**config.mk**
```make
export PLATFORM = asap7
export DESIGN_NAME = fp_mul_sequencer_flat
export DESIGN_NICKNAME = d
export VERILOG_FILES = /design/src/rtl/fp_mul_sequencer_if.sv /design/src/rtl/fp_mul_sequencer.sv /design/src/flat_wrapper.sv
export SDC_FILE = /design/constraint.sdc
export NUM_CORES = 1
export LEC_CHECK = 0
export BUFFER_PORTS_ARGS = -buffer_cell BUFx2_ASAP7_75t_R
export CAP_MARGIN = 40
export CORE_AREA = 1 1 19.5 19.7
export CORNER = WC
export CTS_CLUSTER_DIAMETER = 50
export DETAILED_ROUTE_END_ITERATION = 16
export DIE_AREA = 0 0 20.5 20.7
export MAX_ROUTING_LAYER = M5
export SYNTH_ARGS = -nofsm -noshare
export SYNTH_HDL_FRONTEND = slang
export SYNTH_SLANG_ARGS = --single-unit
```
**constraint.sdc**
```tcl
# times in ps, capacitances in fF
create_clock -name clk -period 575 [get_ports clk]
set_input_delay 57.5 -clock clk [delete_from_list [all_inputs] [get_ports clk]]
set_output_delay 57.5 -clock clk [all_outputs]
set_load 1 [all_outputs]
```
**src/rtl/fp_mul_sequencer_if.sv**
```systemverilog
// Operand and result streams between the sequencer and its producer/consumer.
// The slave modport is the sequencer's view; the master modport is the peer's view.
interface fp_mul_sequencer_if;
  logic        in_valid_i;
  logic        in_ready_o;
  logic [31:0] in_a_i;
  logic [31:0] in_b_i;
  logic        out_valid_o;
  logic        out_ready_i;
  logic [31:0] out_product_o;
  logic [3:0]  out_flags_o;
  logic        out_timeout_o;

  modport slave (
    input  in_valid_i, in_a_i, in_b_i, out_ready_i,
    output in_ready_o, out_valid_o, out_product_o, out_flags_o, out_timeout_o
  );

  modport master (
    output in_valid_i, in_a_i, in_b_i, out_ready_i,
    input  in_ready_o, out_valid_o, out_product_o, out_flags_o, out_timeout_o
  );
endinterface

```
**src/rtl/fp_mul_sequencer.sv**
```systemverilog
// Issue/collect controller for an FP32 multiplier: accepts one operand pair,
// pulses start, waits for a rising done (or a watchdog expiry), and holds the
// result until the consumer takes it. Counts completed and erroneous results.
module fp_mul_sequencer #(
  parameter int TIMEOUT_CYCLES = 64,
  parameter int CNT_W          = 16
) (
  input  logic               clk,
  input  logic               rst_n,
  fp_mul_sequencer_if.slave  io,
  output logic [31:0]        mul_a_o,
  output logic [31:0]        mul_b_o,
  output logic               mul_start_o,
  input  logic               mul_done_i,
  input  logic [31:0]        mul_product_i,
  input  logic               mul_nan_i,
  input  logic               mul_inf_i,
  input  logic               mul_ovf_i,
  input  logic               mul_unf_i,
  output logic [CNT_W-1:0]   ops_count_o,
  output logic [CNT_W-1:0]   err_count_o
);

  localparam int               TMR_W           = $clog2(TIMEOUT_CYCLES + 1);
  localparam logic [TMR_W-1:0] TMR_LAST        = TMR_W'(TIMEOUT_CYCLES - 1);
  localparam logic [31:0]      TIMEOUT_PRODUCT = 32'h7FC0_0000;
  localparam logic [3:0]       TIMEOUT_FLAGS   = 4'b1000;

  typedef enum logic [1:0] {
    ST_IDLE  = 2'd0,
    ST_ISSUE = 2'd1,
    ST_WAIT  = 2'd2,
    ST_HOLD  = 2'd3
  } state_t;

  state_t             state_r;
  state_t             state_next_s;
  logic               done_q_r;
  logic               done_rise_s;
  logic               accept_s;
  logic               capture_s;
  logic               expire_s;
  logic               out_fire_s;
  logic [TMR_W-1:0]   timer_r;
  logic [31:0]        out_product_r;
  logic [3:0]         out_flags_r;
  logic               out_timeout_r;
  logic               out_valid_r;
  logic [CNT_W-1:0]   ops_count_r;
  logic [CNT_W-1:0]   err_count_r;

  // A result counts as an error when any exception flag is set or the watchdog produced it.
  function automatic logic is_error(input logic [3:0] flags, input logic timeout);
    return (|flags) | timeout;
  endfunction

  // Next-state decode; a rising done in the expiry cycle takes priority over the watchdog.
  always_comb begin
    state_next_s = state_r;
    accept_s     = 1'b0;
    capture_s    = 1'b0;
    expire_s     = 1'b0;
    out_fire_s   = 1'b0;
    done_rise_s  = mul_done_i & ~done_q_r;
    case (state_r)
      ST_IDLE: begin
        if (io.in_valid_i) begin
          accept_s     = 1'b1;
          state_next_s = ST_ISSUE;
        end else begin
          state_next_s = ST_IDLE;
        end
      end
      ST_ISSUE: begin
        state_next_s = ST_WAIT;
      end
      ST_WAIT: begin
        if (done_rise_s) begin
          capture_s    = 1'b1;
          state_next_s = ST_HOLD;
        end else if (timer_r == TMR_LAST) begin
          expire_s     = 1'b1;
          state_next_s = ST_HOLD;
        end else begin
          state_next_s = ST_WAIT;
        end
      end
      ST_HOLD: begin
        if (out_valid_r && io.out_ready_i) begin
          out_fire_s   = 1'b1;
          state_next_s = ST_IDLE;
        end else begin
          state_next_s = ST_HOLD;
        end
      end
      default: begin
        state_next_s = ST_IDLE;
      end
    endcase
  end

  // State register; reset abandons any operation in flight.
  always_ff @(posedge clk) begin
    if (!rst_n) begin
      state_r <= ST_IDLE;
    end else begin
      state_r <= state_next_s;
    end
  end

  // Datapath: operand latch, done edge history, watchdog timer, result slot and counters.
  always_ff @(posedge clk) begin
    if (!rst_n) begin
      done_q_r      <= 1'b0;
      mul_a_o       <= 32'h0000_0000;
      mul_b_o       <= 32'h0000_0000;
      timer_r       <= {TMR_W{1'b0}};
      out_product_r <= 32'h0000_0000;
      out_flags_r   <= 4'b0000;
      out_timeout_r <= 1'b0;
      out_valid_r   <= 1'b0;
      ops_count_r   <= {CNT_W{1'b0}};
      err_count_r   <= {CNT_W{1'b0}};
    end else begin
      done_q_r <= mul_done_i;
      if (accept_s) begin
        mul_a_o <= io.in_a_i;
        mul_b_o <= io.in_b_i;
      end
      if (state_r == ST_ISSUE) begin
        timer_r <= {TMR_W{1'b0}};
      end else if (state_r == ST_WAIT) begin
        timer_r <= timer_r + TMR_W'(1);
      end
      if (capture_s) begin
        out_product_r <= mul_product_i;
        out_flags_r   <= {mul_nan_i, mul_inf_i, mul_ovf_i, mul_unf_i};
        out_timeout_r <= 1'b0;
        out_valid_r   <= 1'b1;
      end else if (expire_s) begin
        out_product_r <= TIMEOUT_PRODUCT;
        out_flags_r   <= TIMEOUT_FLAGS;
        out_timeout_r <= 1'b1;
        out_valid_r   <= 1'b1;
      end else if (out_fire_s) begin
        out_valid_r <= 1'b0;
        ops_count_r <= ops_count_r + CNT_W'(1);
        if (is_error(out_flags_r, out_timeout_r) && (err_count_r != {CNT_W{1'b1}})) begin
          err_count_r <= err_count_r + CNT_W'(1);
        end
      end
    end
  end

  // Handshake and start strobes decode from state only (ready is also held low during reset).
  assign io.in_ready_o    = rst_n & (state_r == ST_IDLE);
  assign mul_start_o      = (state_r == ST_ISSUE);
  assign io.out_valid_o   = out_valid_r;
  assign io.out_product_o = out_product_r;
  assign io.out_flags_o   = out_flags_r;
  assign io.out_timeout_o = out_timeout_r;
  assign ops_count_o      = ops_count_r;
  assign err_count_o      = err_count_r;

endmodule

```
**src/flat_wrapper.sv**
```systemverilog
// flat-port wrapper written by rule: the top's interface ports become plain ports
module fp_mul_sequencer_flat 
#(
  parameter int TIMEOUT_CYCLES = 64,
  parameter int CNT_W          = 16
)
  (clk, rst_n, mul_a_o, mul_b_o, mul_start_o, mul_done_i, mul_product_i, mul_nan_i, mul_inf_i, mul_ovf_i, mul_unf_i, ops_count_o, err_count_o, io_in_valid_i, io_in_a_i, io_in_b_i, io_out_ready_i, io_in_ready_o, io_out_valid_o, io_out_product_o, io_out_flags_o, io_out_timeout_o);
  fp_mul_sequencer_if io_i ();
  input  logic clk;
  input  logic rst_n;
  output logic [31:0] mul_a_o;
  output logic [31:0] mul_b_o;
  output logic mul_start_o;
  input  logic mul_done_i;
  input  logic [31:0] mul_product_i;
  input  logic mul_nan_i;
  input  logic mul_inf_i;
  input  logic mul_ovf_i;
  input  logic mul_unf_i;
  output logic [CNT_W-1:0] ops_count_o;
  output logic [CNT_W-1:0] err_count_o;
  input wire logic [$bits(io_i.in_valid_i)-1:0] io_in_valid_i;
  input wire logic [$bits(io_i.in_a_i)-1:0] io_in_a_i;
  input wire logic [$bits(io_i.in_b_i)-1:0] io_in_b_i;
  input wire logic [$bits(io_i.out_ready_i)-1:0] io_out_ready_i;
  output wire logic [$bits(io_i.in_ready_o)-1:0] io_in_ready_o;
  output wire logic [$bits(io_i.out_valid_o)-1:0] io_out_valid_o;
  output wire logic [$bits(io_i.out_product_o)-1:0] io_out_product_o;
  output wire logic [$bits(io_i.out_flags_o)-1:0] io_out_flags_o;
  output wire logic [$bits(io_i.out_timeout_o)-1:0] io_out_timeout_o;
  assign io_i.in_valid_i = io_in_valid_i;
  assign io_i.in_a_i = io_in_a_i;
  assign io_i.in_b_i = io_in_b_i;
  assign io_i.out_ready_i = io_out_ready_i;
  assign io_in_ready_o = io_i.in_ready_o;
  assign io_out_valid_o = io_i.out_valid_o;
  assign io_out_product_o = io_i.out_product_o;
  assign io_out_flags_o = io_i.out_flags_o;
  assign io_out_timeout_o = io_i.out_timeout_o;
  fp_mul_sequencer #(.TIMEOUT_CYCLES(TIMEOUT_CYCLES), .CNT_W(CNT_W)) u_core (.clk(clk), .rst_n(rst_n), .io(io_i), .mul_a_o(mul_a_o), .mul_b_o(mul_b_o), .mul_start_o(mul_start_o), .mul_done_i(mul_done_i), .mul_product_i(mul_product_i), .mul_nan_i(mul_nan_i), .mul_inf_i(mul_inf_i), .mul_ovf_i(mul_ovf_i), .mul_unf_i(mul_unf_i), .ops_count_o(ops_count_o), .err_count_o(err_count_o));
endmodule
```
==> results of run 1 <==
per-stage QoR:
stage	utilization [%]	power, mW	instances	hold WS, ps
2_1_floorplan	-	0.335	771	67.1
3_5_place_dp	31.8	0.352	1034	90.6
3_3_place_gp	31.8	0.352	1034	90.2
6_report	37.1	0.612	1229	9.33
5_1_grt	37.1	0.630	1229	-0.871
4_1_cts	35.8	0.610	1169	0.676
final cells by class:
cell class / instances / area share [%]
Sequential cell: 144 / 33.4
Multi-Input combinational cell: 361 / 29.6
Timing Repair Buffer: 413 / 24.1
Inverter: 143 / 4.97
Clock buffer: 24 / 4.13
Tap cell: 136 / 3.15
Clock inverter: 8 / 0.718
routing by layer:
layer	share of wire, %	GRT usage [%]
M7	0	-
M6	0	-
M5	4.2	2.26
M4	11	3.50
M3	44	11.5
M2	40	13.9
Yosys cell counts:
library cell / instances / area (um^2)
DFFHQNx1: 144 / 42.0
INVx1: 143 / 6.25
BUFx2: 117 / 8.53
NAND2x1: 88 / 7.70
OA211x2: 83 / 9.68
AND2x2: 37 / 3.24
AO22x1: 26 / 3.41
AND3x1: 23 / 2.01
OR3x1: 16 / 1.40
AO21x1: 12 / 1.05
OR4x1: 12 / 1.22
OAI21x1: 10 / 1.17
NOR2x1: 9 / 0.787
OR2x2: 9 / 0.787
XNOR2x2: 8 / 1.28
BUFx3: 6 / 0.525
AND4x1: 5 / 0.510
OA21x2: 5 / 0.510
OR5x1: 4 / 0.467
AND3x2: 3 / 0.306
AOI21x1: 3 / 0.350
AOI211x1: 2 / 0.350
XNOR2x1: 2 / 0.350
AND5x1: 1 / 0.117
AO31x2: 1 / 0.233
NAND3x1: 1 / 0.160
NOR3x1: 1 / 0.160
worst paths after layout:
check	from	to	slack, ps
worst min-delay path	io_in_a_i[22]	u_core.mul_a_o[22]$_SDFFE_PN0P_	9
worst max-delay path	u_core.state_r[0]$_SDFF_PN0_	u_core.io.out_product_o[12]$_SDFFE_PN0P_	91
worst max register to register	u_core.state_r[0]$_SDFF_PN0_	u_core.io.out_product_o[12]$_SDFFE_PN0P_	91
worst min register to register	u_core.err_count_o[15]$_SDFFE_PN0P_	u_core.err_count_o[15]$_SDFFE_PN0P_	91
registers in the layout, indices dropped and copies added, names as in the netlist:
signal / flops
u_core.done_q_r: 1
u_core.err_count_o: 16
u_core.io.out_flags_o: 4
u_core.io.out_product_o: 32
u_core.io.out_timeout_o: 1
u_core.io.out_valid_o: 1
u_core.mul_a_o: 32
u_core.mul_b_o: 32
u_core.ops_count_o: 16
u_core.state_r: 2
u_core.timer_r: 7
worst reg2reg max path, stage by stage (launching register included):
cell	delay, ps
DFFHQNx1	116
INVx1	61
OR5x1	82
AND2x2	96
AO22x1	89
AND2x2	32
where the power goes:
| part | switching [mW] | internal (mW) |
|---|---|---|
| registers | 0.00958 | 0.254 |
| logic | 0.0410 | 0.0537 |
| clock network | 0.0974 | 0.154 |
timing repair:
action | CTS | global route
endpoints found under the setup margin | 0 | 0
hold buffers | 103 | 60
endpoints found under the hold margin | 103 | 60
logic make-up after synthesis:
logic type	synth area share [%]
XOR/XNOR	1.73
AND/OR/NAND/NOR	20.0
buffers and inverters	16.2
AO/OA/AOI/OAI	17.7
flip-flops	44.4
==> results.tsv, run 1 <==
stage	metric	value	unit
clock_tree	cts_tree	done	
status	status	finished clean	
sta	fmax	2060	MHz
global_routing	overflow	0	
drt	firstDrtPassIters	5	
sta	fin_crit_sh	84.2	%
sta	drv_slew	0	
drt	vias_per_cell	5.97	
die	placementRows	68	
layout	diodes	0	
clock_tree	cts_resized	0	
setup_path	cp-start-kind	flip-flop	
setup_path	critPathMaxFanout	38	
min_path	hold_path.class	input port to flip-flop	
setup_path	crit_top_cell	AND2x2	
drt	ant_nets	0	
setup_path	critPathTopFamily	simple AND/OR/NAND/NOR gates	
clock_tree	cts.path.max_buffers	2	
setup_path	crit_type	flip-flop to flip-flop	
power	ir_drop	1.59	mV
setup_path	critPathMaxStageDelay	116	ps
sta	fin_skew	7.89	ps
sta	fin_setup_tns	0	ps
layout	layout.nets	1185	
synth	synth_nets	876	
clock_tree	insertion_delay	126	ps
drt	drc	0	
setup_path	path_cells	INVx1 -> OR5x1 -> AND2x2 -> AO22x1 -> AND2x2	
sta	relSlewSlack	26.2	%
layout	regArea	42.0	um^2
clock_tree	clock-sinks	144	
drt	m3_length	1000	um
sta	rsz0062_at_grt	no	
setup_path	cpMaxStageDelayCell	DFFHQNx1	
setup_path	worstPathArrival	602	ps
global_routing	grt_max_degree	57	
drt	wl_per_cell	1.85	um
min_path	holdPathStages	3	
layout	nFillCells	1507	
drt	m4_length	256	um
die	dieArea	424	um^2
synth	syn-cell-area	94.6	um^2
clock_tree	root_buffer	BUFx4	
drt	vias	7338	
setup_path	crit_buf_inv	1	
global_routing	grt_pass1_vias	6827	
setup_path	critPathCaptureType	flip-flop	
place	io_buffers	240	
place	hpwl	1550	um
layout	multiInputGateArea	37.3	um^2
synth	yosys_warnings	1	
die	core_area	339	um^2
synth	synth_area_per_cell	0.123	um^2
place	gp_congestion	0.583	
layout	final_cell_area	126	um^2
synth	synth_seq_area_share	44.4	%
place	dpl-instance-area	108	um^2
die	initial_utilization	27.9	%
run	maxCapViolCount	0	
global_routing	grt_usage	8.22	%
power	leakagePower	1650	nW
setup_path	cp.required	692	ps
sta	period_minus_slack	484	ps
layout	layout_common_cells	BUFx2 (408), DFFHQNx1 (144), INVx1 (143)	
synth	synthDistinctLibCells	27	
sta	layout_setup_ws	90.7	ps
die	dieHeight	20.7	um
layout	drive_gt1_share	54.1	%
layout	area_growth	33.1	%
clock_tree	post-cts-setup-buffers	0	
setup_path	critical_path_cell_count	5	
sta	worst_slew_pin_slew	236	ps
die	die-width	20.5	um
sta	finalSetupViolCount	0	
layout	mostFrequentLayoutCell	BUFx2	
global_routing	grt_first_pass_wirelength	3420	um
sta	hold_viol	0	
power	p_per_area	4860	mW/mm^2
die	pin_count	241	
clock_tree	htreeDepth	4	
clock_tree	cts_buffers	17	
clock_tree	clk_pin_slew_worst_paths	23	ps
drt	detail_route.wirelength	2270	um
drt	wl_m2	914	um
drt	drt_iter0_drc	125	
place	dp_slack	96.8	ps
setup_path	reg2reg_depth	5	
synth	synthCells	771	
synth	ys_seq_elements	144	
Power figures use the tool's default switching activity.
==> run 2: changes to the inputs <==
==> constraint.sdc (replaced) <==
# times in ps, capacitances in fF
create_clock -name clk -period 400 [get_ports clk]
set_input_delay 40 -clock clk [delete_from_list [all_inputs] [get_ports clk]]
set_output_delay 40 -clock clk [all_outputs]
set_load 1 [all_outputs]
==> results.tsv, run 2 (synthesis results as in run 1) <==
stage	metric	value	unit
status	status	complete, but fails checks	
status	violations	setup timing	
clock_tree	root_buffer	BUFx4	
power	p_per_area	6710	mW/mm^2
sta	fmax	2450	MHz
layout	mostFrequentLayoutCell	BUFx2	
drt	vias_per_cell	5.94	
sta	layout_setup_ws	-8.39	ps
layout	layout_common_cells	BUFx2 (488), DFFHQNx1 (144), INVx1 (141)	
clock_tree	clock-sinks	144	
die	pin_count	241	
clock_tree	cts_tree	done	
clock_tree	cts_buffers	17	
power	leakagePower	1860	nW
place	dp_slack	-8.32	ps
global_routing	grt_max_degree	67	
place	io_buffers	240	
sta	drv_slew	0	
place	hpwl	1640	um
sta	hold_viol	0	
drt	firstDrtPassIters	4	
sta	period_minus_slack	408	ps
drt	drt_iter0_drc	138	
setup_path	crit_type	flip-flop to flip-flop	
setup_path	cp-start-kind	flip-flop	
layout	area_growth	43.1	%
power	power	908	uW
clock_tree	htreeDepth	4	
sta	fin_setup_tns	-18.0	ps
die	dieHeight	20.7	um
min_path	hold_path.class	input port to flip-flop	
layout	diodes	0	
layout	final_cell_area	135	um^2
sta	fin_skew	8.52	ps
sta	worst_slew_pin_slew	157	ps
drt	vias	7906	
drt	detail_route.wirelength	2390	um
drt	ant_nets	0	
drt	drc	0	
global_routing	grt_first_pass_wirelength	3670	um
die	dieArea	424	um^2
clock_tree	insertion_delay	126	ps
clock_tree	clk_pin_slew_worst_paths	23	ps
die	core_area	339	um^2
sta	fin_crit_sh	102	%
place	dpl-instance-area	112	um^2
sta	rsz0062_at_grt	yes	
layout	layout.nets	1287	
place	placed_cells	1083	
setup_path	critPathMaxFanout	8	
global_routing	overflow	0	
layout	drive_gt1_share	58.6	%
die	initial_utilization	27.9	%
setup_path	critPathCaptureType	flip-flop	
setup_path	worstPathArrival	511	ps
setup_path	cp.required	502	ps
global_routing	grt_pass1_vias	7613	
run	maxCapViolCount	0	
place	gp_congestion	0.575	
sta	finalSetupViolCount	3	
power	ir_drop	2.91	mV
sta	relSlewSlack	50.9	%
global_routing	grt_usage	8.78	%
clock_tree	cts.path.max_buffers	2	
drt	wl_per_cell	1.79	um
die	die-width	20.5	um
die	placementRows	68	
layout	fin_cells	1331	
-- run 2: cell types whose count changed in the layout (fill, tap and decap cells not counted), sizes merged --
cell	change
INV	-3
BUF	+106
CKINVDC	-1
-- run 2: through the flow --
stage | utilization [%] | hold WS, ps
6_report | 39.9 | 14.0
5_1_grt | 39.9 | 4.28
4_1_cts | 39.4 | 2.04
3_5_place_dp | 33.2 | 85.1
3_3_place_gp | 33.2 | 84.5
2_1_floorplan | - | 49.6
-- run 2: critical path: stages, from the launching register on --
cell and delay [ps]:
DFFHQNx1 84, OR2x2 44, OR5x1 78, OR5x1 81, BUFx6f 37, OAI21x1 19, AND3x2 42
-- run 2: layout make-up --
| class | instances | area [um^2] |
|---|---|---|
| multi-input cells | 361 | 37.5 |
| flip-flops and latches | 144 | 42.0 |
| fillers | 1551 | 204 |
| inverters | 143 | 6.31 |
| well taps | 136 | 3.97 |
| clock buffers | 28 | 5.79 |
| clock inverters | 4 | 0.292 |
| repair buffers | 515 | 39.4 |
-- run 2: layer usage --
metal,track usage [%],routed length [um]
M7,-,0
M6,-,0
M5,2.65,119
M4,2.70,237
M3,13.0,1090
M2,14.8,943
-- run 2: what timing repair did --
action	in CTS	in global routing
endpoints found under the hold margin	103	1
pin swaps	1	7
hold buffers	204	1
setup endpoints to repair	5	52
setup buffers	1	10
gates resized for setup	7	17
-- run 2: worst paths after layout --
path | cells past startpoint | end | from | slack, ps
max | 6 | u_core.ops_count_o[11]$_SDFFE_PN0P_ | u_core.state_r[0]$_SDFF_PN0_ | -8
max reg2reg | 6 | u_core.ops_count_o[11]$_SDFFE_PN0P_ | u_core.state_r[0]$_SDFF_PN0_ | -8
min reg2reg | 1 | u_core.err_count_o[15]$_SDFFE_PN0P_ | u_core.err_count_o[15]$_SDFFE_PN0P_ | 94
min | 5 | u_core.io.out_valid_o$_SDFFE_PN0P_ | io_out_ready_i | 14
-- run 2: power breakdown --
group | switching, mW | internal (mW)
sequential | 0.0127 | 0.365
clock | 0.133 | 0.238
combinational | 0.0647 | 0.0916
total | 0.211 | 0.695
